This design was run with a modified .lib file in place of the original IHP SG13G2 PDK's. Gate delays, capacitances and power were changed (see the excerpt below), so these are not the results of the original IHP SG13G2. The PDK's .lef, .gds and wire RC files are unchanged.

==> src/rtl/usb4_prbs_os_gen_pkg.sv <==
// usb4_prbs_pkg
//   Shared types and constants for the USB4 PRBS ordered-set generator:
//   polynomial-select and FSM state enums, per-lane seeds, feedback taps,
//   and helpers mapping a mode to its seed, tap positions and active mask.
//   The reserved mode maps onto PRBS11 everywhere.
package usb4_prbs_pkg;

  typedef enum logic [1:0] {
    MODE_PRBS11 = 2'd0,
    MODE_PRBS15 = 2'd1,
    MODE_PRBS31 = 2'd2,
    MODE_RSVD   = 2'd3
  } mode_e;

  typedef enum logic [1:0] {
    ST_IDLE = 2'd0,
    ST_LOAD = 2'd1,
    ST_RUN  = 2'd2
  } state_e;

  localparam int unsigned LFSR_W = 31;

  localparam logic [LFSR_W-1:0] SEED11_L0 = 31'h0000_07FF;
  localparam logic [LFSR_W-1:0] SEED11_L1 = 31'h0000_0770;
  localparam logic [LFSR_W-1:0] SEED15_L0 = 31'h0000_7FFF;
  localparam logic [LFSR_W-1:0] SEED15_L1 = 31'h0000_7770;
  localparam logic [LFSR_W-1:0] SEED31_L0 = 31'h7FFF_FFFF;
  localparam logic [LFSR_W-1:0] SEED31_L1 = 31'h7777_7770;

  // Feedback taps; the high tap is also the output bit.
  localparam logic [4:0] TAP11_HI = 5'd10;
  localparam logic [4:0] TAP11_LO = 5'd8;
  localparam logic [4:0] TAP15_HI = 5'd14;
  localparam logic [4:0] TAP15_LO = 5'd13;
  localparam logic [4:0] TAP31_HI = 5'd30;
  localparam logic [4:0] TAP31_LO = 5'd27;

  function automatic logic [LFSR_W-1:0] seed_f(input mode_e m, input logic lane);
    case (m)
      MODE_PRBS15: return lane ? SEED15_L1 : SEED15_L0;
      MODE_PRBS31: return lane ? SEED31_L1 : SEED31_L0;
      default:     return lane ? SEED11_L1 : SEED11_L0;
    endcase
  endfunction

  function automatic logic [4:0] tap_hi_f(input mode_e m);
    case (m)
      MODE_PRBS15: return TAP15_HI;
      MODE_PRBS31: return TAP31_HI;
      default:     return TAP11_HI;
    endcase
  endfunction

  function automatic logic [4:0] tap_lo_f(input mode_e m);
    case (m)
      MODE_PRBS15: return TAP15_LO;
      MODE_PRBS31: return TAP31_LO;
      default:     return TAP11_LO;
    endcase
  endfunction

  // Keeps bits above the active polynomial length at zero.
  function automatic logic [LFSR_W-1:0] mask_f(input mode_e m);
    case (m)
      MODE_PRBS15: return 31'h0000_7FFF;
      MODE_PRBS31: return 31'h7FFF_FFFF;
      default:     return 31'h0000_07FF;
    endcase
  endfunction

endpackage

==> src/rtl/usb4_prbs_os_gen_prbs_step.sv <==
// prbs_step
//   Combinational multi-step Fibonacci LFSR (shift left, new bit into bit 0).
//   Ports:
//     lfsr_i  current 31-bit LFSR state
//     mode_i  polynomial select
//     lfsr_o  state advanced DATA_W steps
//     bits_o  the DATA_W output bits, MSB first in time
module prbs_step
  import usb4_prbs_pkg::*;
#(
  parameter int unsigned DATA_W = 8
) (
  input  logic [LFSR_W-1:0] lfsr_i,
  input  mode_e             mode_i,
  output logic [LFSR_W-1:0] lfsr_o,
  output logic [DATA_W-1:0] bits_o
);

  logic [4:0]        hi;
  logic [4:0]        lo;
  logic [LFSR_W-1:0] msk;
  logic [LFSR_W-1:0] r;

  assign hi  = tap_hi_f(mode_i);
  assign lo  = tap_lo_f(mode_i);
  assign msk = mask_f(mode_i);

  always_comb begin
    r      = lfsr_i;
    bits_o = '0;
    for (int unsigned i = 0; i < DATA_W; i++) begin
      bits_o[DATA_W-1-i] = r[hi];
      r = {r[LFSR_W-2:0], r[hi] ^ r[lo]} & msk;
    end
    lfsr_o = r;
  end

endmodule

==> src/rtl/usb4_prbs_os_gen.sv <==
// usb4_prbs_os_gen
//   PRBS training ordered-set generator for USB4 lane initialisation.
//   Emits DATA_W PRBS bits per accepted beat, frames OS_LEN-bit ordered sets
//   and counts completed sets.
//   Ports:
//     clk, reset       clock, asynchronous active-low reset
//     enable           level-sensitive run request
//     mode[1:0]        0 PRBS11, 1 PRBS15, 2 PRBS31, 3 reserved (PRBS11)
//     out_ready        downstream accepts the beat
//     out_valid        beat presented (RUN only)
//     data_out         beat, MSB first in time
//     os_sent          pulse on acceptance of the last beat of a set
//     os_count         completed sets this run, saturating
//     busy             high in LOAD or RUN
module usb4_prbs_os_gen
  import usb4_prbs_pkg::*;
#(
  parameter int unsigned DATA_W = 8,
  parameter int unsigned LANE   = 0,
  parameter int unsigned OS_LEN = 448,
  parameter int unsigned CNT_W  = 16
) (
  input  logic              clk,
  input  logic              reset,
  input  logic              enable,
  input  logic [1:0]        mode,
  input  logic              out_ready,
  output logic              out_valid,
  output logic [DATA_W-1:0] data_out,
  output logic              os_sent,
  output logic [CNT_W-1:0]  os_count,
  output logic              busy
);

  localparam int unsigned BEATS    = OS_LEN / DATA_W;
  localparam int unsigned BEAT_W   = (BEATS > 1) ? $clog2(BEATS) : 1;
  localparam logic        LANE_SEL = (LANE != 0);

  state_e              state_q;
  mode_e               mode_q;
  logic [LFSR_W-1:0]   lfsr_q;
  logic [LFSR_W-1:0]   lfsr_d;
  logic [DATA_W-1:0]   bits_d;
  logic [BEAT_W-1:0]   beat_q;
  logic [CNT_W-1:0]    os_count_q;
  logic                out_valid_q;
  logic                busy_q;
  mode_e               mode_in;
  logic                accept;
  logic                last_beat;

  assign mode_in = mode_e'(mode);

  // The step network only ever sees the mode latched in LOAD, so mode
  // changes during RUN cannot disturb the sequence.
  prbs_step #(
    .DATA_W(DATA_W)
  ) u_step (
    .lfsr_i(lfsr_q),
    .mode_i(mode_q),
    .lfsr_o(lfsr_d),
    .bits_o(bits_d)
  );

  assign accept    = out_valid_q & out_ready;
  assign last_beat = (beat_q == BEAT_W'(BEATS - 1));

  always_ff @(posedge clk or negedge reset) begin
    if (!reset) begin
      state_q     <= ST_IDLE;
      mode_q      <= MODE_PRBS11;
      lfsr_q      <= seed_f(MODE_PRBS11, LANE_SEL);
      beat_q      <= '0;
      os_count_q  <= '0;
      out_valid_q <= 1'b0;
      busy_q      <= 1'b0;
    end else begin
      case (state_q)
        ST_IDLE: begin
          lfsr_q <= seed_f(mode_in, LANE_SEL);
          if (enable) begin
            state_q <= ST_LOAD;
            busy_q  <= 1'b1;
          end
        end
        ST_LOAD: begin
          mode_q     <= mode_in;
          lfsr_q     <= seed_f(mode_in, LANE_SEL);
          beat_q     <= '0;
          os_count_q <= '0;
          if (enable) begin
            state_q     <= ST_RUN;
            out_valid_q <= 1'b1;
          end else begin
            state_q <= ST_IDLE;
            busy_q  <= 1'b0;
          end
        end
        ST_RUN: begin
          // A beat accepted in the same cycle enable falls still counts.
          if (accept) begin
            lfsr_q <= lfsr_d;
            if (last_beat) begin
              beat_q <= '0;
              if (os_count_q != '1) os_count_q <= os_count_q + 1'b1;
            end else begin
              beat_q <= beat_q + 1'b1;
            end
          end
          if (!enable) begin
            state_q     <= ST_IDLE;
            out_valid_q <= 1'b0;
            busy_q      <= 1'b0;
          end
        end
        default: begin
          state_q     <= ST_IDLE;
          out_valid_q <= 1'b0;
          busy_q      <= 1'b0;
        end
      endcase
    end
  end

  assign out_valid = out_valid_q;
  assign data_out  = out_valid_q ? bits_d : '0;
  assign os_sent   = accept & last_beat;
  assign os_count  = os_count_q;
  assign busy      = busy_q;

endmodule

==> config.mk <==
export PLATFORM = ihp-sg13g2
export DESIGN_NAME = usb4_prbs_os_gen
export DESIGN_NICKNAME = d
export VERILOG_FILES = /design/src/rtl/usb4_prbs_os_gen_pkg.sv /design/src/rtl/usb4_prbs_os_gen_prbs_step.sv /design/src/rtl/usb4_prbs_os_gen.sv
export SDC_FILE = /design/constraint.sdc
export NUM_CORES = 1
export LEC_CHECK = 0
export ABC_CLOCK_PERIOD_IN_PS = 2400
export BUFFER_PORTS_ARGS = -buffer_cell sg13g2_buf_2
export CORE_ASPECT_RATIO = 0.8
export CORE_UTILIZATION = 52
export CTS_BUF_LIST = sg13g2_buf_4 sg13g2_buf_8 sg13g2_buf_16
export DETAILED_ROUTE_END_ITERATION = 8
export LIB_FILES = /design/modified/sg13g2_stdcell_typ_1p20V_25C.lib
export PLACE_DENSITY_LB_ADDON = 0.08
export SYNTH_ARGS = -nofsm -noshare
export SYNTH_HDL_FRONTEND = slang
export SYNTH_SLANG_ARGS = --single-unit
export TNS_END_PERCENT = 50
==> constraint.sdc <==
create_clock -name clk -period 2.4 [get_ports clk]
set_input_delay 0.36 -clock clk [delete_from_list [all_inputs] [get_ports clk]]
set_output_delay 0.36 -clock clk [all_outputs]
set_load 0.05 [all_outputs]
==> ihp-sg13g2_excerpts/config.mk <==
# From ihp-sg13g2/config.mk (excerpt)
# The design's config.mk overrides what is set with ?=.
export DONT_USE_CELLS += \
sg13g2_lgcp_1 \
sg13g2_sighold \
sg13g2_slgcp_1 \
sg13g2_dfrbp_2
export MIN_ROUTING_LAYER    ?= Metal2
export MAX_ROUTING_LAYER    ?= Metal5
==> ihp-sg13g2_excerpts/tech.lef <==
# From ihp-sg13g2/lef/sg13g2_tech.lef (excerpt)
LAYER Metal2
  TYPE ROUTING ;
  DIRECTION VERTICAL ;
  PITCH 0.48 ;
  WIDTH 0.20 ;
END Metal2
LAYER Metal3
  TYPE ROUTING ;
  DIRECTION HORIZONTAL ;
  PITCH 0.42 ;
  WIDTH 0.20 ;
END Metal3
LAYER Metal4
  TYPE ROUTING ;
  DIRECTION VERTICAL ;
  PITCH 0.48 ;
  WIDTH 0.20 ;
END Metal4
LAYER Metal5
  TYPE ROUTING ;
  DIRECTION HORIZONTAL ;
  PITCH 0.42 ;
  WIDTH 0.20 ;
END Metal5
# From ihp-sg13g2/lef/sg13g2_stdcell.lef (excerpt)
SITE CoreSite
  CLASS CORE ;
  SIZE 0.48 BY 3.78 ;
END CoreSite
==> ihp-sg13g2_excerpts/setRC.tcl <==
# From ihp-sg13g2/setRC.tcl (excerpt)
# kohm/um and pF/um, for estimates until the routed wires are extracted.
set_layer_rc -layer Metal2 -resistance 2.53519E-03 -capacitance 1.69121E-04
set_layer_rc -layer Metal3 -resistance 1.54329E-03 -capacitance 1.82832E-04
set_layer_rc -layer Metal4 -resistance 6.31424E-04 -capacitance 1.66454E-04
set_layer_rc -layer Metal5 -resistance 6.84051E-04 -capacitance 8.57431E-05
set_wire_rc -signal -resistance 2.07259E-03 -capacitance 1.73072E-04
set_wire_rc -clock -resistance 2.48603E-03 -capacitance 1.44812E-04
==> ihp-sg13g2_excerpts/modified/cells.lib <==
/* Modified .lib (not the original IHP SG13G2 values) */
/* An excerpt, not the whole library; the values are the modified ones that the flow read. It holds,
   for a selection of cell families, the type with the most total area after synthesis of the first
   run. It also covers part of the worst setup path after synthesis of the first run. Delay tables
   are given for some arcs of that path, cut to the rows and columns near its slews and loads.
   Further tables are examples, with their first few index points only. Everything else is left out.
   */
/* /design/modified/sg13g2_stdcell_typ_1p20V_25C.lib (modified) */
library (sg13g2_stdcell_typ_1p20V_25C) {
  delay_model : table_lookup;
  capacitive_load_unit (1,pf);
  leakage_power_unit : "1pW";
  time_unit : "1ns";
  voltage_unit : "1V";
  input_threshold_pct_fall : 50;
  input_threshold_pct_rise : 50;
  nom_voltage : 1.2;
  output_threshold_pct_fall : 50;
  output_threshold_pct_rise : 50;
  slew_lower_threshold_pct_fall : 20;
  slew_lower_threshold_pct_rise : 20;
  slew_upper_threshold_pct_fall : 80;
  slew_upper_threshold_pct_rise : 80;
  power_lut_template (POWER_7x7ds1) {
    variable_1 : input_transition_time;
    variable_2 : total_output_net_capacitance;
  }
  lu_table_template (TIMING_DELAY_7x7ds1) {
    variable_1 : input_net_transition;
    variable_2 : total_output_net_capacitance;
  }
  power_lut_template (passive_POWER_7x1ds1) {
    variable_1 : input_transition_time;
  }
  cell (sg13g2_a221oi_1) {
    area : 14.5152;
    cell_leakage_power : 265.198;
    pin (Y) {
      direction : "output";
      function : "!((A1*A2)+(B1*B2)+C1)";
      timing () {
        related_pin : "A1";
        timing_sense : negative_unate;
        timing_type : combinational;
        cell_rise (TIMING_DELAY_7x7ds1) {
          index_1 ("0.0186, 0.0966");
          index_2 ("0.001, 0.0234");
          values ( \
            "0.0950431, 0.273541", \
            "0.120272, 0.300642" \
          );
        }
      }
    }
    pin (A1) {
      direction : "input";
      capacitance : 0.00341153;
    }
    pin (A2) {
      direction : "input";
      capacitance : 0.00345284;
    }
    pin (B1) {
      direction : "input";
      capacitance : 0.00336321;
    }
    pin (B2) {
      direction : "input";
      capacitance : 0.00347368;
    }
    pin (C1) {
      direction : "input";
      capacitance : 0.00328429;
    }
  }
  cell (sg13g2_and2_1) {
    area : 9.072;
    cell_leakage_power : 156.875;
    pin (X) {
      direction : "output";
      function : "(A*B)";
      timing () {
        related_pin : "A";
        timing_sense : positive_unate;
        timing_type : combinational;
        cell_rise (TIMING_DELAY_7x7ds1) {
          index_1 ("0.0186, 0.0966, 0.174");
          index_2 ("0.001, 0.0234");
          values ( \
            "0.079557, 0.162098", \
            "0.118185, 0.201894", \
            "0.143533, 0.228234" \
          );
        }
      }
    }
    pin (A) {
      direction : "input";
      capacitance : 0.00241543;
    }
    pin (B) {
      direction : "input";
      capacitance : 0.00240931;
    }
  }
  cell (sg13g2_buf_1) {
    area : 7.2576;
    cell_leakage_power : 237.182;
    pin (X) {
      direction : "output";
      function : "A";
      timing () {
        related_pin : "A";
        timing_sense : positive_unate;
        timing_type : combinational;
        cell_rise (TIMING_DELAY_7x7ds1) {
          index_1 ("0.0186, 0.0966, 0.174");
          index_2 ("0.001, 0.0234");
          values ( \
            "0.0472159, 0.109549", \
            "0.0788256, 0.141767", \
            "0.0985986, 0.16224" \
          );
        }
      }
    }
    pin (A) {
      direction : "input";
      capacitance : 0.00298767;
    }
  }
  cell (sg13g2_dfrbpq_1) {
    area : 48.9888;
    cell_leakage_power : 924.034;
    pin (Q) {
      direction : "output";
      function : "IQ";
      timing () {
        related_pin : "CLK";
        timing_sense : non_unate;
        timing_type : rising_edge;
        cell_rise (TIMING_DELAY_7x7ds1) {
          index_1 ("0.0186, 0.0966, 0.174");
          index_2 ("0.001, 0.0234");
          values ( \
            "0.134428, 0.190538", \
            "0.166739, 0.223344", \
            "0.188815, 0.245315" \
          );
        }
      }
    }
    pin (CLK) {
      direction : "input";
      capacitance : 0.00282507;
      internal_power () {
        rise_power (passive_POWER_7x1ds1) {
          index_1 ("0.0186, 0.0966");
          values ( \
            "0.0115991, 0.0111935" \
          );
        }
      }
    }
    pin (D) {
      direction : "input";
      capacitance : 0.00144801;
    }
    pin (RESET_B) {
      direction : "input";
      capacitance : 0.00518839;
    }
    ff (IQ,IQN) {
      clear : "RESET_B'";
      clocked_on : "CLK";
      next_state : "D";
    }
  }
  cell (sg13g2_inv_1) {
    area : 5.4432;
    cell_leakage_power : 82.5342;
    pin (Y) {
      direction : "output";
      function : "!(A)";
      timing () {
        related_pin : "A";
        timing_sense : negative_unate;
        timing_type : combinational;
        cell_rise (TIMING_DELAY_7x7ds1) {
          index_1 ("0.0186, 0.0966");
          index_2 ("0.001, 0.0234");
          values ( \
            "0.0224155, 0.0925376", \
            "0.0434184, 0.138843" \
          );
        }
      }
    }
    pin (A) {
      direction : "input";
      capacitance : 0.0040431;
    }
  }
  cell (sg13g2_mux2_1) {
    area : 18.144;
    cell_leakage_power : 330.094;
    pin (X) {
      direction : "output";
      function : "(!S*A0)+(S*A1)";
      timing () {
        related_pin : "A0";
        timing_sense : positive_unate;
        timing_type : combinational;
        cell_rise (TIMING_DELAY_7x7ds1) {
          index_1 ("0.0186, 0.0966");
          index_2 ("0.001, 0.0234");
          values ( \
            "0.0886492, 0.167891", \
            "0.128499, 0.208114" \
          );
        }
      }
    }
    pin (A0) {
      direction : "input";
      capacitance : 0.00297519;
    }
    pin (A1) {
      direction : "input";
      capacitance : 0.00308653;
    }
    pin (S) {
      direction : "input";
      capacitance : 0.00540383;
    }
  }
  cell (sg13g2_nand2_1) {
    area : 7.2576;
    pin (Y) {
      direction : "output";
      function : "!(A*B)";
      timing () {
        related_pin : "B";
        timing_sense : negative_unate;
        timing_type : combinational;
        cell_fall (TIMING_DELAY_7x7ds1) {
          index_1 ("0.0186, 0.0966");
          index_2 ("0.001, 0.0234");
          values ( \
            "0.0340091, 0.12433", \
            "0.0579036, 0.160108" \
          );
        }
      }
    }
    pin (A) {
      direction : "input";
      capacitance : 0.00389601;
    }
    pin (B) {
      direction : "input";
      capacitance : 0.00402046;
    }
  }
  cell (sg13g2_nand3_1) {
    area : 9.072;
    cell_leakage_power : 114.212;
    pin (Y) {
      direction : "output";
      function : "!(A*B*C)";
      timing () {
        related_pin : "B";
        timing_sense : negative_unate;
        timing_type : combinational;
        cell_fall (TIMING_DELAY_7x7ds1) {
          index_1 ("0.6408, 1.263");
          index_2 ("0.001, 0.0234");
          values ( \
            "0.147011, 0.383818", \
            "0.191895, 0.509997" \
          );
        }
      }
      timing () {
        related_pin : "C";
        timing_sense : negative_unate;
        timing_type : combinational;
        cell_rise (TIMING_DELAY_7x7ds1) {
          index_1 ("0.0186, 0.0966, 0.174");
          index_2 ("0.001, 0.0234, 0.039");
          values ( \
            "0.030445, 0.0930173, 0.135258", \
            "0.059901, 0.135404, 0.178524", \
            "0.0769013, 0.169942, 0.217286" \
          );
        }
      }
      internal_power () {
        related_pin : "C";
        rise_power (POWER_7x7ds1) {
          index_1 ("0.0186, 0.0966, 0.174");
          index_2 ("0.001, 0.0234, 0.039");
          values ( \
            "0.00295703, 0.00297202, 0.00292221", \
            "0.00269009, 0.00283787, 0.00283058", \
            "0.00276539, 0.00276695, 0.00280692" \
          );
        }
      }
    }
    pin (A) {
      direction : "input";
      capacitance : 0.00388769;
    }
    pin (B) {
      direction : "input";
      capacitance : 0.00406281;
    }
    pin (C) {
      direction : "input";
      capacitance : 0.00402188;
    }
  }
  cell (sg13g2_nand3b_1) {
    area : 12.7008;
    pin (Y) {
      direction : "output";
      function : "!(!A_N*B*C)";
      timing () {
        related_pin : "B";
        timing_sense : negative_unate;
        timing_type : combinational;
        cell_fall (TIMING_DELAY_7x7ds1) {
          index_1 ("0.0186, 0.0966, 0.174");
          index_2 ("0.001, 0.0234");
          values ( \
            "0.0545446, 0.186647", \
            "0.0785971, 0.219161", \
            "0.0950754, 0.249329" \
          );
        }
      }
    }
    pin (A_N) {
      direction : "input";
      capacitance : 0.00300046;
    }
    pin (B) {
      direction : "input";
      capacitance : 0.00401367;
    }
    pin (C) {
      direction : "input";
      capacitance : 0.00403628;
    }
  }
  cell (sg13g2_nor2_1) {
    area : 7.2576;
    cell_leakage_power : 177.456;
    pin (Y) {
      direction : "output";
      function : "!(A+B)";
    }
    pin (A) {
      direction : "input";
      capacitance : 0.00322312;
    }
    pin (B) {
      direction : "input";
      capacitance : 0.0030942;
    }
  }
  cell (sg13g2_nor3_1) {
    area : 9.072;
    pin (Y) {
      direction : "output";
      function : "!(A+B+C)";
      timing () {
        related_pin : "B";
        timing_sense : negative_unate;
        timing_type : combinational;
        cell_rise (TIMING_DELAY_7x7ds1) {
          index_1 ("0.0966, 0.174");
          index_2 ("0.0234, 0.039, 0.0648, 0.108");
          values ( \
            "0.445352, 0.649679, 0.98632, 1.5495", \
            "0.484448, 0.688896, 1.02613, 1.5894" \
          );
        }
      }
    }
    pin (A) {
      direction : "input";
      capacitance : 0.00319164;
    }
    pin (B) {
      direction : "input";
      capacitance : 0.0032036;
    }
    pin (C) {
      direction : "input";
      capacitance : 0.00307269;
    }
  }
  cell (sg13g2_o21ai_1) {
    area : 9.072;
    cell_leakage_power : 316.6;
    pin (Y) {
      direction : "output";
      function : "!((A1+A2)*B1)";
      timing () {
        related_pin : "A1";
        timing_sense : negative_unate;
        timing_type : combinational;
        cell_rise (TIMING_DELAY_7x7ds1) {
          index_1 ("0.0186, 0.0966");
          index_2 ("0.001, 0.0234");
          values ( \
            "0.0688467, 0.230336", \
            "0.0982087, 0.263713" \
          );
        }
      }
      internal_power () {
        related_pin : "B1";
        rise_power (POWER_7x7ds1) {
          index_1 ("0.0186, 0.0966, 0.174");
          index_2 ("0.001, 0.0234");
          values ( \
            "0.00170888, 0.00222709", \
            "0.00155412, 0.00198893", \
            "0.00170374, 0.00184296" \
          );
        }
      }
    }
    pin (A1) {
      direction : "input";
      capacitance : 0.00333783;
    }
    pin (A2) {
      direction : "input";
      capacitance : 0.00330719;
    }
    pin (B1) {
      direction : "input";
      capacitance : 0.00317753;
    }
  }
  cell (sg13g2_or3_1) {
    area : 12.7008;
    cell_leakage_power : 295.054;
    pin (X) {
      direction : "output";
      function : "(A+B+C)";
      timing () {
        related_pin : "A";
        timing_sense : positive_unate;
        timing_type : combinational;
        cell_rise (TIMING_DELAY_7x7ds1) {
          index_1 ("0.0186, 0.0966, 0.174");
          index_2 ("0.001, 0.0234");
          values ( \
            "0.0561641, 0.115011", \
            "0.0917345, 0.150925", \
            "0.115918, 0.176058" \
          );
        }
      }
    }
    pin (A) {
      direction : "input";
      capacitance : 0.00254235;
    }
    pin (B) {
      direction : "input";
      capacitance : 0.00247708;
    }
    pin (C) {
      direction : "input";
      capacitance : 0.00235502;
    }
  }
  cell (sg13g2_xor2_1) {
    area : 14.5152;
    cell_leakage_power : 380.723;
    pin (X) {
      direction : "output";
      function : "(A^B)";
      timing () {
        related_pin : "A";
        timing_sense : non_unate;
        timing_type : combinational;
        cell_rise (TIMING_DELAY_7x7ds1) {
          index_1 ("0.0186, 0.0966, 0.174");
          index_2 ("0.001, 0.0234, 0.039");
          values ( \
            "0.0728205, 0.236427, 0.348481", \
            "0.108301, 0.277471, 0.389889", \
            "0.130014, 0.312021, 0.425381" \
          );
        }
      }
    }
    pin (A) {
      direction : "input";
      capacitance : 0.0063198;
    }
    pin (B) {
      direction : "input";
      capacitance : 0.00564917;
    }
  }
}
Results with the modified .lib:
Yosys cells after proc, flatten, opt, wreduce, memory -nomap -nowiden
Cells that the tools add are included.

Word-level logic and storage cells: 110. Bits of input ports: 6. Output and inout port bits: 27. Register bits: 59.

Order comparisons: 2. Reduce and logical (&&, ||, !) cells: 11. Equality and inequality tests: 15. Add/sub/neg operators: 2. Bitwise gates (word level): 19. Muxes and demuxes: 54.

Operator list (count): bitwise AND 31 bit (8); one-hot mux 31 bit (2 select lines) (3); binary-select mux 1 bit (select 5 bit) (16); two-way mux 16 bit (3); one-hot mux 16 bit (2 select lines) (1); two-way mux 31 bit (1); one-hot mux 5 bit (2 select lines) (2); two-way mux 1 bit (18); adder 16 x 1 -> 16 bit, second input constant (1); inequality test 16 bit, second input constant (1); inequality test 2 bit, second input constant (7); < comparator 5 x 6 -> 1 bit, second input constant (2); two-way mux 6 bit (2); one-hot mux 6 bit (2 select lines) (1); two-way mux 8 bit (1); AND reduction 2 bit (4); bitwise XOR 1 bit (8); adder 6 x 1 -> 6 bit, second input constant (1); equality test 2 x 1 -> 1 bit, second input constant (3); equality test 2 bit, second input constant (3); equality test 6 bit, second input constant (1); two-way mux 2 bit (3); one-hot mux 2 bit (3 select lines) (1); AND reduction 4 bit (1); other kinds (8) (11).

Depth between registers and ports, before layout
Gate-level depths: netlist of the first run.

Depth after elaboration: 36. Mapped depth: 8. Gate-level depth less buffers: 5.

Modules after synthesis
From an unflattened synthesis of the first run, not the netlist that was laid out.

Cells, all modules: 432. Area total of the unflattened synthesis: 6870.9 µm².

By module, submodules not included: usb4_prbs_os_gen (times used 1, sequential area each 2890.3 µm², area an instance 5432.1 µm², cells each 344); prbs_step (times used 1, sequential area each 0.0 µm², area an instance 1438.8 µm², cells each 88).

Least setup slack after synthesis of the first run
No wires, ideal clock.

Kind: in2reg. Start point: in out_ready. End point: reg os_count_q[1], in the netlist os_count[1]. Arrival: 1662 ps. Stages: 5. Path buffers: 0. Library setup time: 109 ps. Path slack: 629 ps. Cell sequence: nand2_1 -> nor3_1 -> nand3_1 -> nand3_1 -> nand3b_1.

Cells in the longest elaborated chain, start to end: 3.

Ends and longest elaborated chain: from (decl) (RTL line usb4_prbs_os_gen.sv:27) `input logic out_ready,`; bitwise AND 1 bit (RTL line usb4_prbs_os_gen.sv:65) `assign accept = out_valid_q & out_ready;`; inequality test 2 bit (no line); AND reduction 4 bit (no line); to (signal assigned) (RTL line usb4_prbs_os_gen.sv:105) `if (os_count_q != '1) os_count_q <= os_count_q + 1'b1;`; to (decl) (RTL line usb4_prbs_os_gen.sv:45) `logic [CNT_W-1:0] os_count_q;`.

No other way between the ends. A chain may end at the register's enable or synchronous reset.

Worst setup path in the final report of the first run
Start point: reg mode_q[0]. End point: out data_out[4].

Cells in the longest elaborated chain, start to end: 17. Elaborated cells on any way between the ends: 26. Classes of those cells: eq/ne (2); mux (18); bitwise (6).

Ends and longest elaborated chain: from (decl) (RTL line usb4_prbs_os_gen.sv:40) `mode_e mode_q;`; from (signal assigned) (RTL line usb4_prbs_os_gen.sv:87) `mode_q <= mode_in;`; equality test 2 bit or equality test 2 x 1 -> 1 bit (tied branches) (RTL line usb4_prbs_os_gen_pkg.sv:47, usb4_prbs_os_gen_pkg.sv:55, usb4_prbs_os_gen_pkg.sv:64); one-hot mux 5 bit (2 select lines), on equally long branches (RTL line usb4_prbs_os_gen_pkg.sv:47, usb4_prbs_os_gen_pkg.sv:55); binary-select mux 1 bit (select 5 bit) (RTL line usb4_prbs_os_gen_prbs_step.sv:33) `r = {r[LFSR_W-2:0], r[hi] ^ r[lo]} & msk;`; two-way mux 1 bit (not written as such) (RTL line usb4_prbs_os_gen_prbs_step.sv:33); bitwise XOR 1 bit (RTL line usb4_prbs_os_gen_prbs_step.sv:33); bitwise AND 31 bit (RTL line usb4_prbs_os_gen_prbs_step.sv:33); binary-select mux 1 bit (select 5 bit) (RTL line usb4_prbs_os_gen_prbs_step.sv:33); two-way mux 1 bit (not written as such) (RTL line usb4_prbs_os_gen_prbs_step.sv:33); bitwise XOR 1 bit (RTL line usb4_prbs_os_gen_prbs_step.sv:33); bitwise AND 31 bit (RTL line usb4_prbs_os_gen_prbs_step.sv:33); binary-select mux 1 bit (select 5 bit) (RTL line usb4_prbs_os_gen_prbs_step.sv:33); two-way mux 1 bit (not written as such) (RTL line usb4_prbs_os_gen_prbs_step.sv:33); bitwise XOR 1 bit (RTL line usb4_prbs_os_gen_prbs_step.sv:33); bitwise AND 31 bit (RTL line usb4_prbs_os_gen_prbs_step.sv:33); binary-select mux 1 bit (select 5 bit) * (RTL line usb4_prbs_os_gen_prbs_step.sv:32) `bits_o[DATA_W-1-i] = r[hi];`; two-way mux 1 bit (not written as such) * (RTL line usb4_prbs_os_gen_prbs_step.sv:32); two-way mux 8 bit * (RTL line usb4_prbs_os_gen.sv:126) `assign data_out = out_valid_q ? bits_d : '0;`; to (decl) (RTL line usb4_prbs_os_gen.sv:29) `output logic [DATA_W-1:0] data_out,`.

Every way passes the cells marked *; elsewhere a longest branch is shown, timed or not. The select of a mux whose other input is x is not followed.

The excerpt's cells in the synthesized netlist of the first run
Cells by type: dfrbpq_1 (count 59, area 2890.3 µm²); nand3_1 (count 47, area 426.4 µm²); o21ai_1 (count 45, area 408.2 µm²); a221oi_1 (count 14, area 203.2 µm²); nand2_1 (count 28, area 203.2 µm²); nor2_1 (count 27, area 196.0 µm²); buf_1 (count 15, area 108.9 µm²); inv_1 (count 20, area 108.9 µm²); mux2_1 (count 6, area 108.9 µm²); xor2_1 (count 7, area 101.6 µm²); nor3_1 (count 9, area 81.6 µm²); or3_1 (count 6, area 76.2 µm²); and2_1 (count 5, area 45.4 µm²); nand3b_1 (count 3, area 38.1 µm²); types not in the excerpt (14) (count 78, area 877.8 µm²); all cells (count 369, area 5874.7 µm²).

Worst setup path after synthesis of the first run, arc by arc
No wires, ideal clock.

Kind: in2reg. Input arrival: 0.3600 ns.

Arcs: nand2_1 (arc B->Y, edges rise->fall, input slew 0.0000 ns, fanout 3, output load 0.0126 pF, cell delay 0.0734 ns, output arrival 0.4334 ns); nor3_1 (arc B->Y, edges fall->rise, input slew 0.1103 ns, fanout 2, output load 0.0542 pF, cell delay 0.8551 ns, output arrival 1.2885 ns); nand3_1 (arc B->Y, edges rise->fall, input slew 1.0354 ns, fanout 1, output load 0.0039 pF, cell delay 0.2123 ns, output arrival 1.5008 ns); nand3_1 (arc C->Y, edges fall->rise, input slew 0.1689 ns, fanout 1, output load 0.0042 pF, cell delay 0.0887 ns, output arrival 1.5895 ns); nand3b_1 (arc B->Y, edges rise->fall, input slew 0.0672 ns, fanout 1, output load 0.0015 pF, cell delay 0.0723 ns, output arrival 1.6618 ns).

Arrival: 1.6618 ns. Data required time: 2.2913 ns. Path slack: 0.6295 ns.

Results with the modified .lib:
==> results of run 1 <==
## cell usage after synthesis, drive strengths merged (3+ instances only)
master	count	area (um2)
a21o	4	50.80
a21oi	20	181.4
a221oi	14	203.2
a22oi	9	97.64
and2	5	45.36
buf	18	161.5
dfrbpq	59	2890
inv	20	108.9
mux2	6	108.9
nand2	28	203.2
nand2b	6	54.43
nand3	47	426.4
nand3b	3	38.10
nand4	6	65.32
nor2	27	196.0
nor2b	15	147.0
nor3	9	81.65
nor4	8	130.6
o21ai	45	408.2
or3	6	76.20
xnor2	3	43.55
xor2	7	101.6
## per-stage QoR
step | util (%) | hold WS [ns] | total power, uW
after floorplan | - | 0.2380 | 2165
after global placement | 58.05 | 0.2550 | 2390
after detailed placement | 58.05 | 0.2595 | 2397
after CTS | 65.18 | 0.06943 | 4243
after global routing | 65.18 | 0.05445 | 4364
final | 65.18 | 0.08093 | 4228
## power groups by stage
stage	registers [uW]	clock network (uW)	logic, uW
floorplan	1640	0	527
global placement	1630	0	763
detailed placement	1630	0	767
CTS	1610	1860	772
global route	1630	1910	833
finish	1620	1840	770
## critical path, cell delays in order, from the launching register on
cell and delay, ns:
dfrbpq_1 0.21, nor2b_2 0.25, buf_1 0.17, buf_1 0.18, a221oi_1 0.14, nor2b_1 0.13
buf_2 0.17
## sequential cells by signal, summed over array words and instances, names as in the netlist
name       cells
out_valid      1
state_q        2
mode_q         2
os_count      16
lfsr_q        31
beat_q         6
busy           1
## routing by layer
layer   share of wire [%]  routed length (um)  up-vias
Metal1                  -                   -     1508
Metal2                 47                5580     1336
Metal3                 51                6087       44
Metal4                1.5                 182        0
Metal5                  0                   0        -
## cell type report
type                       instances  area share (%)
clock buffer                      17           10.56
clock inverter                     5          0.3882
inverter                          20           1.553
multi-input combinational        272           38.72
sequential                        59           41.23
timing repair buffer              65           7.557
## cell families (layout without fill, tap and decap cells)
group	count (synthesis)	count (layout)	share of synthesized area, %
xor gates and xnor gates	10	10	2.471
AOI/OAI and AO/OA	92	92	16.02
and+or+nand+nor	164	164	25.85
DFF	59	59	49.20
muxes	6	6	1.853
buffers and inverters	38	107	4.602
## how the worst min path moves through the flow
stage,startpoint,to,slack (ns)
3_5_place_dp,lfsr_q[16]$_DFFE_PN0P_,lfsr_q[16]$_DFFE_PN0P_,0.26
3_3_place_gp,lfsr_q[0]$_DFFE_PN1P_,lfsr_q[0]$_DFFE_PN1P_,0.26
5_1_grt,reset,os_count[12]$_DFFE_PN0P_,0.05
6_report,reset,os_count[12]$_DFFE_PN0P_,0.08
2_1_floorplan,lfsr_q[24]$_DFFE_PN0P_,lfsr_q[24]$_DFFE_PN0P_,0.24
4_1_cts,reset,os_count[12]$_DFFE_PN0P_,0.07
==> results_dict.tcl, run 1 <==
set metrics [dict create \
    status "finished with violations" \
    violations "max-fanout violations" \
    post-place-ws_ns 0.6882 \
    crit_end "data_out[4]" \
    num-nets-final 441 \
    design_area_um2 7011 \
    synthCells 369 \
    num_vias 2888 \
    skew_ns 0.008189 \
    criticalPathCategory "reg2out" \
    period_minus_slack_ns 2.108 \
    ioPinCount 33 \
    synth_seq_cells 59 \
    synth_nets 375 \
    cts_made_buffers 17 \
    synth_cell_types 28 \
    core_area_um2 10760 \
    finalSetupTns_ns 0 \
    fin_cells 438 \
    multi_input_area_um2 2714 \
    drv_fanout 1 \
    place.gp.congestion 0.4817 \
    grt.overflow.total 0 \
    comb_power_share_pct 18.2 \
    area_growth_pct 19.33 \
    clk_path_buf_depth 2 \
    cts_resized 0 \
    irDropWorstVdd_mv 8.559 \
    maxCapViolations 0 \
    grt_util_metal4_pct 0 \
    most-common-layout-cells "dfrbpq_1, nand3_1, o21ai_1, buf_1, buf_2" \
    use_metal2_pct 18.38 \
    p_clk_share_pct 43.6 \
    synthesis.area_um2 5875 \
    die_w_um 153.8 \
    diodes 0 \
    antenna_found_initial 0 \
    final_common_cell "dfrbpq_1" \
    p_leak_uw 0.5857 \
    period_share_pct 87.84 \
    worstPathRequired_ns 2.04 \
    hold_class "in2async" \
    ant_nets 0 \
    regToRegSetupSlack_ns 0.64 \
    grt_pass1_vias 3090 \
    max_freq_mhz 474.4 \
    dieHeight_um 130.1 \
    synth_area_per_cell_um2 15.92 \
    viasPerCell 6.594 \
    taps 0 \
    ys_seq_area_share_pct 49.20 \
    metal3_usage_pct 15.16 \
    die-area_um2 20010 \
    finalWirelength_um 11850 \
    worst_slew_pin_slew_ns 0.6209 \
    first_pass_iters 4 \
    place_area_um2 6243 \
    drc 0 \
    slew_headroom_pct 75.24 \
    num_rows 24 \
    r2r_cells 7 \
    hold_viol 0 \
    grtUsageTotal_pct 8.316 \
    yosysWarnings 1 \
    drtIter0Drc 154 \
    grt.busiest_layer "Metal2" \
    ctsRootBufferMaster "buf_4" \
    p_switching_uw 1002 \
    r2r-end "lfsr_q[18]$_DFFE_PN0P_" \
    worst_slack_ns 0.2920 \
    setup_viol 0 \
    r2r_start "state_q[1]$_DFFE_PN0P_" \
    hold_buffers 0 \
    seqPwrFrac_pct 38.2 \
    routedWlPerCell_um 27.05 \
    grt_max_degree 17 \
    grt_pass1_wl_um 19200 \
    cts_sinks 59 \
    dp_hpwl_um 9039 \
    fill_cells 541 \
    rsz0062_at_grt "false" \
    clk_latency_ns 0.50 \
    htree_levels 4 \
    critical_path.max_fanout 8 \
    slew_viol_final 0 \
    start_kind "register" \
    initial_utilization_pct 54.62 \
    worstPathArrival_ns 1.75 \
    post-cts-setup-buffer-count 0 \
    portBuffers 32 \
    drive_above_1_share_pct 12.79 \
    synth-main-ff-cell "dfrbpq_1" \
    cts_tree "built" \
    p_int_uw 3225 \
    end_kind "output port" \
    powerDensity_nw_per_um2 603.0 \
    switching_share_pct 23.71 \
    cts.clk_slew.worst_paths_ns 0.03 \
    ff_latch_area_um2 2890 \
    cp-startpoint "mode_q[0]$_DFFE_PN0P_" \
    placed_cells 416 \
]
Note: power is estimated with default switching activity, not from simulation.
==> run 2, diff against run 1 <==
Settings changed: CTS_BUF_LIST sg13g2_buf_4 sg13g2_buf_8 sg13g2_buf_16 to sg13g2_buf_16, SYNTH_HIERARCHICAL set to 1.
Results with the modified .lib:
==> results_dict.tcl, run 2 <==
set metrics [dict create \
    synth_area_per_cell_um2 15.91 \
    synthCells 432 \
    die-area_um2 22540 \
    cts_sinks 59 \
    area_growth_pct 15.16 \
    diodes 0 \
    violations "max-fanout violations" \
    p_clk_share_pct 40.8 \
    route.metal4.wl_um 143 \
    cpPeakStageDelay_ns 0.24 \
    ctsRootBufferMaster "buf_16" \
    synth_nets 438 \
    synth-main-ff-cell "dfrbpq_1" \
    cp_cell_sequence "buf_1 > buf_1 > mux2_1 > mux2_2 > and2_1 > buf_2" \
    powerDensity_nw_per_um2 564.2 \
    taps 0 \
    num_rows 26 \
    criticalPathCategory "reg2out" \
    maxCapViolations 0 \
    antenna_found_initial 0 \
    design_area_um2 7913 \
    skew_ns 0.009706 \
    hold_viol 0 \
    portBuffers 32 \
    num-nets-final 504 \
    cts_resized 0 \
    cts_tree "built" \
    start_kind "register" \
    finalSetupTns_ns 0 \
    ys_top_cells_by_count "dfrbpq_1, a21oi_1, mux2_1" \
    yosysWarnings 4 \
    viasPerCell 6.399 \
    post-synth-top-area-fraction_pct 42.07 \
    finalPower_uw 4464 \
    worstPathRequired_ns 2.04 \
    grt.overflow.total 0 \
    seqPwrFrac_pct 37.0 \
    cts.clk_slew.worst_paths_ns 0.02 \
    drv_fanout 1 \
    place.gp.congestion 0.4748 \
    post-place-ws_ns 0.6980 \
    hold_buffers 0 \
    setup_viol 0 \
    routedWlPerCell_um 25.88 \
    grt_pass1_vias 3328 \
    initial_utilization_pct 54.55 \
    drtIter0Drc 211 \
    synth_cell_types 33 \
    num_vias 3206 \
    dp_hpwl_um 9896 \
    yosys-top-cells-area "dfrbpq_1, mux2_1, a21oi_1" \
    p_leak_uw 0.7186 \
    switching_share_pct 22.86 \
    slowest_stage "mux2_1" \
    most-common-layout-cells "dfrbpq_1, a21oi_1, mux2_1, buf_1, o21ai_1" \
    worst_slew_pin_slew_ns 0.6490 \
    synth_seq_cells 59 \
    critical_path.max_fanout 8 \
    p_int_uw 3443 \
    synthesis.area_um2 6871 \
    dieHeight_um 137.8 \
    comb_power_share_pct 22.2 \
    core_area_um2 12600 \
    rsz0062_at_grt "false" \
    first_pass_iters 4 \
    irDropWorstVdd_mv 5.575 \
    grt_pass1_wl_um 21250 \
    finalWirelength_um 12970 \
    drc 0 \
    yosysTopAreaCell "dfrbpq_1" \
    place_area_um2 7114 \
    regMostFlops "lfsr_q" \
    holdWs_ns 0.2560 \
    clk_latency_ns 0.23 \
    period_minus_slack_ns 1.803 \
    grt_max_degree 17 \
    wl_metal3_um 6545 \
    slew_headroom_pct 74.12 \
    p_switching_uw 1020 \
    fill_cells 662 \
    worst_slack_ns 0.5970 \
    htree_levels 4 \
    slew_viol_final 0 \
    ant_nets 0 \
    worstPathArrival_ns 1.44 \
    max_freq_mhz 554.6 \
    die_w_um 163.5 \
    synth.most_common_cell "dfrbpq_1" \
    ys_seq_area_share_pct 42.07 \
    hold_class "reg2reg" \
    cts_made_buffers 17 \
    drive_above_1_share_pct 12.77 \
    final_common_cell "dfrbpq_1" \
    ioPinCount 33 \
    clk_path_buf_depth 2 \
    cpMostUsedCell "buf_1" \
    status "finished with violations" \
    period_share_pct 75.12 \
    grtUsageTotal_pct 8.206 \
    post-cts-setup-buffer-count 0 \
    end_kind "output port" \
    largest_reg_flops 31 \
    wirelength_metal2_um 6279 \
]
==> run 2: cell families after synthesis <==
logic type	count (synthesis)	share of synthesized area, %
muxes	49	13.15
buffers and inverters	49	6.892
AOI/OAI and AO/OA	96	13.23
xor gates and xnor gates	14	2.958
DFF	59	42.07
and+or+nand+nor	165	21.71
==> run 2: final timing paths <==
check                                                end                    start  cells after the start  slack [ns]
worst max-delay path                         data_out[4]    mode_q[0]$_DFFE_PN0P_                      6        0.60
max in group asynchronous         lfsr_q[20]$_DFFE_PN0P_                    reset                      3        1.49
worst min register to register     lfsr_q[0]$_DFFE_PN1P_    lfsr_q[0]$_DFFE_PN1P_                      2        0.26
worst max register to register   os_count[1]$_DFFE_PN0P_  os_count[1]$_DFFE_PN0P_                      5        0.74
min in group asynchronous       os_count[14]$_DFFE_PN0P_                    reset                      1        0.38
worst min-delay path               lfsr_q[0]$_DFFE_PN1P_    lfsr_q[0]$_DFFE_PN1P_                      2        0.26
==> run 2: power by group through the flow <==
stage / clock, uW / combinational, uW / sequential (uW)
4_1_cts: 1830 / 992 / 1650
2_1_floorplan: 0 / 847 / 1670
3_3_place_gp: 0 / 978 / 1660
5_1_grt: 1880 / 1060 / 1670
6_report: 1820 / 991 / 1650
3_5_place_dp: 0 / 987 / 1670
==> run 2: per-stage QoR <==
stage	cells	util, %
4_1_cts	501	62.82
3_5_place_dp	479	56.48
6_report	501	62.82
5_1_grt	501	62.82
3_3_place_gp	479	56.48
2_1_floorplan	432	-
==> run 2: layer usage <==
metal	GRT usage, %	part of all wire, %
Metal5	0	0
Metal3	14.86	50
Metal2	18.19	48
Metal4	0	1.1
==> run 2: final cells by class <==
| class | count | area (um2) | area share, % |
|---|---|---|---|
| clock buffers | 17 | 771.1 | 9.745 |
| clock inverters | 5 | 27.22 | 0.3440 |
| inverters | 22 | 119.8 | 1.513 |
| multi-input cells | 324 | 3507 | 44.32 |
| flip-flops and latches | 59 | 2890 | 36.53 |
| repair buffers | 74 | 596.9 | 7.544 |
==> run 2: worst max-delay path, delay by kind of cell (launching register included) <==
kind	cells	cell delay, ns
buf+inv	3	0.52
flops	1	0.17
mux	2	0.42
simple gates	1	0.11
==> run 3, diff against run 2 <==
Settings changed: ABC_CLOCK_PERIOD_IN_PS 2400 to 1550.
Clock period 2.4 ns to 1.55 ns, I/O delays scaled along.
Results with the modified .lib:
==> results_dict.tcl, run 3 (synthesized netlist as in run 2, its figures left out) <==
set metrics [dict create \
    irDropWorstVdd_mv 10.34 \
    viasPerCell 6.291 \
    clk_latency_ns 0.23 \
    p_leak_uw 0.7059 \
    design_area_um2 8090 \
    cp_cell_sequence "and4_1 > nand4_1 > nor2_2 > and3_1 > a221oi_1" \
    cts.clk_slew.worst_paths_ns 0.02 \
    grtUsageTotal_pct 8.246 \
    core_area_um2 12600 \
    dieHeight_um 137.8 \
    clk_path_buf_depth 2 \
    drive_above_1_share_pct 13.87 \
    fill_cells 640 \
    status "finished with violations" \
    grt_pass1_vias 3404 \
    dp_hpwl_um 9861 \
    drtIter0Drc 282 \
    worstPathRequired_ns 1.66 \
    grt.overflow.total 0 \
    htree_levels 4 \
    cp-startpoint "os_count[1]$_DFFE_PN0P_" \
    end_kind "register" \
    num-nets-final 522 \
    powerDensity_nw_per_um2 861.6 \
    route.metal4.wl_um 232 \
    r2r-end "os_count[11]$_DFFE_PN0P_" \
    regToRegSetupSlack_ns 0.05 \
    die_w_um 163.5 \
    crit_buf_inv 0 \
    violations "max-fanout violations" \
    ant_nets 0 \
    skew_ns 0.01315 \
    worst_slew_pin_slew_ns 0.4298 \
    num_rows 26 \
    drv_fanout 1 \
    place.gp.congestion 0.4807 \
    place_area_um2 7230 \
    most-common-layout-cells "dfrbpq_1, buf_1, a21oi_1, mux2_1, o21ai_1" \
    taps 0 \
    setup_viol 0 \
    num_vias 3265 \
    area_growth_pct 17.74 \
    criticalPathCategory "reg2reg" \
    grt_util_metal4_pct 0 \
    grt_pass1_wl_um 21320 \
    cp.depth 5 \
    diodes 0 \
    largest_reg_flops 31 \
    grt_max_degree 17 \
    cts_tree "built" \
    critical_path.max_fanout 8 \
    path_delay_family "simple AND/OR/NAND/NOR gates" \
    slew_headroom_pct 82.86 \
    initial_utilization_pct 54.55 \
    crit_end "os_count[11]$_DFFE_PN0P_" \
    grt.busiest_layer "Metal2" \
    r2r_start "os_count[1]$_DFFE_PN0P_" \
    hold_class "in2async" \
    period_share_pct 96.95 \
    first_pass_iters 4 \
    routedWlPerCell_um 25.02 \
    r2r_cells 5 \
    final_common_cell "dfrbpq_1" \
    portBuffers 32 \
    cpPeakStageDelay_ns 0.32 \
    ctsRootBufferMaster "buf_16" \
    worstPathArrival_ns 1.61 \
    fin_cells 519 \
    finalWirelength_um 12990 \
    wirelength_metal2_um 6342 \
    cts_made_buffers 17 \
    placed_cells 494 \
    period_minus_slack_ns 1.503 \
    metal3_usage_pct 14.56 \
    wl_metal3_um 6385 \
    maxCapViolations 0 \
    drc 0 \
    regMostFlops "lfsr_q" \
    holdWs_ns 0.1932 \
    max_freq_mhz 665.4 \
    cts_sinks 59 \
    die-area_um2 22540 \
    ioPinCount 33 \
    use_metal2_pct 18.74 \
    finalPower_uw 6970 \
    start_kind "register" \
    hold_viol 0 \
    antenna_found_initial 0 \
    slew_viol_final 0 \
    slowest_stage "nor2_2" \
]
-- run 3: cell count changes in the layout (fill, tap and decap cells not counted) --
cell / previous run / this run
buf_8: 0 / 1
nand2_1: 23 / 22
buf_1: 41 / 53
dfrbpq_2: 0 / 1
dfrbpq_1: 59 / 58
buf_2: 33 / 35
nand2_2: 0 / 1
buf_4: 0 / 3
-- run 3: worst min-delay path by stage --
stage | end | cells past startpoint | startpoint
floorplan | lfsr_q[0]$_DFFE_PN1P_ | 2 | lfsr_q[0]$_DFFE_PN1P_
finish | os_count[3]$_DFFE_PN0P_ | 1 | reset
global placement | lfsr_q[6]$_DFFE_PN1P_ | 2 | lfsr_q[6]$_DFFE_PN1P_
detailed placement | lfsr_q[2]$_DFFE_PN1P_ | 2 | lfsr_q[2]$_DFFE_PN1P_
global route | os_count[3]$_DFFE_PN0P_ | 1 | reset
CTS | os_count[3]$_DFFE_PN0P_ | 1 | reset
-- run 3: metal layers --
layer   vias up  share of wire, %
Metal3       52                49
Metal5        -              0.18
Metal1     1724                 -
Metal2     1480                49
Metal4        9               1.8
-- run 3: timing repair --
| item | CTS | global route |
|---|---|---|
| gates resized for setup | 1 | 5 |
| gates cloned | 0 | 0 |
| setup buffers | 0 | 3 |
| hold buffers | 0 | 0 |
| setup endpoints to repair | 1 | 10 |
| pin swaps | 0 | 3 |
-- run 3: per-stage QoR --
step	TNS, ns	util (%)	setup slack (ns)
6_report	0	64.23	0.04725
5_1_grt	-0.03281	64.23	-0.03281
4_1_cts	0	63.79	0.009137
3_5_place_dp	0	57.40	0.09279
3_3_place_gp	0	57.40	0.1309
2_1_floorplan	0	-	0.06332
-- run 3: layout make-up --
class,instances,area (um2),area share [%]
clock inverters,5,27.22,0.3364
repair buffers,92,769.3,9.509
multi-input cells,324,3511,43.40
inverters,22,119.8,1.480
clock buffers,17,771.1,9.531
flip-flops and latches,59,2892,35.75
-- run 3: power breakdown --
part	internal, uW	switching, uW
registers	2420	157
logic	814	764
clock network	2150	669
total	5380	1590
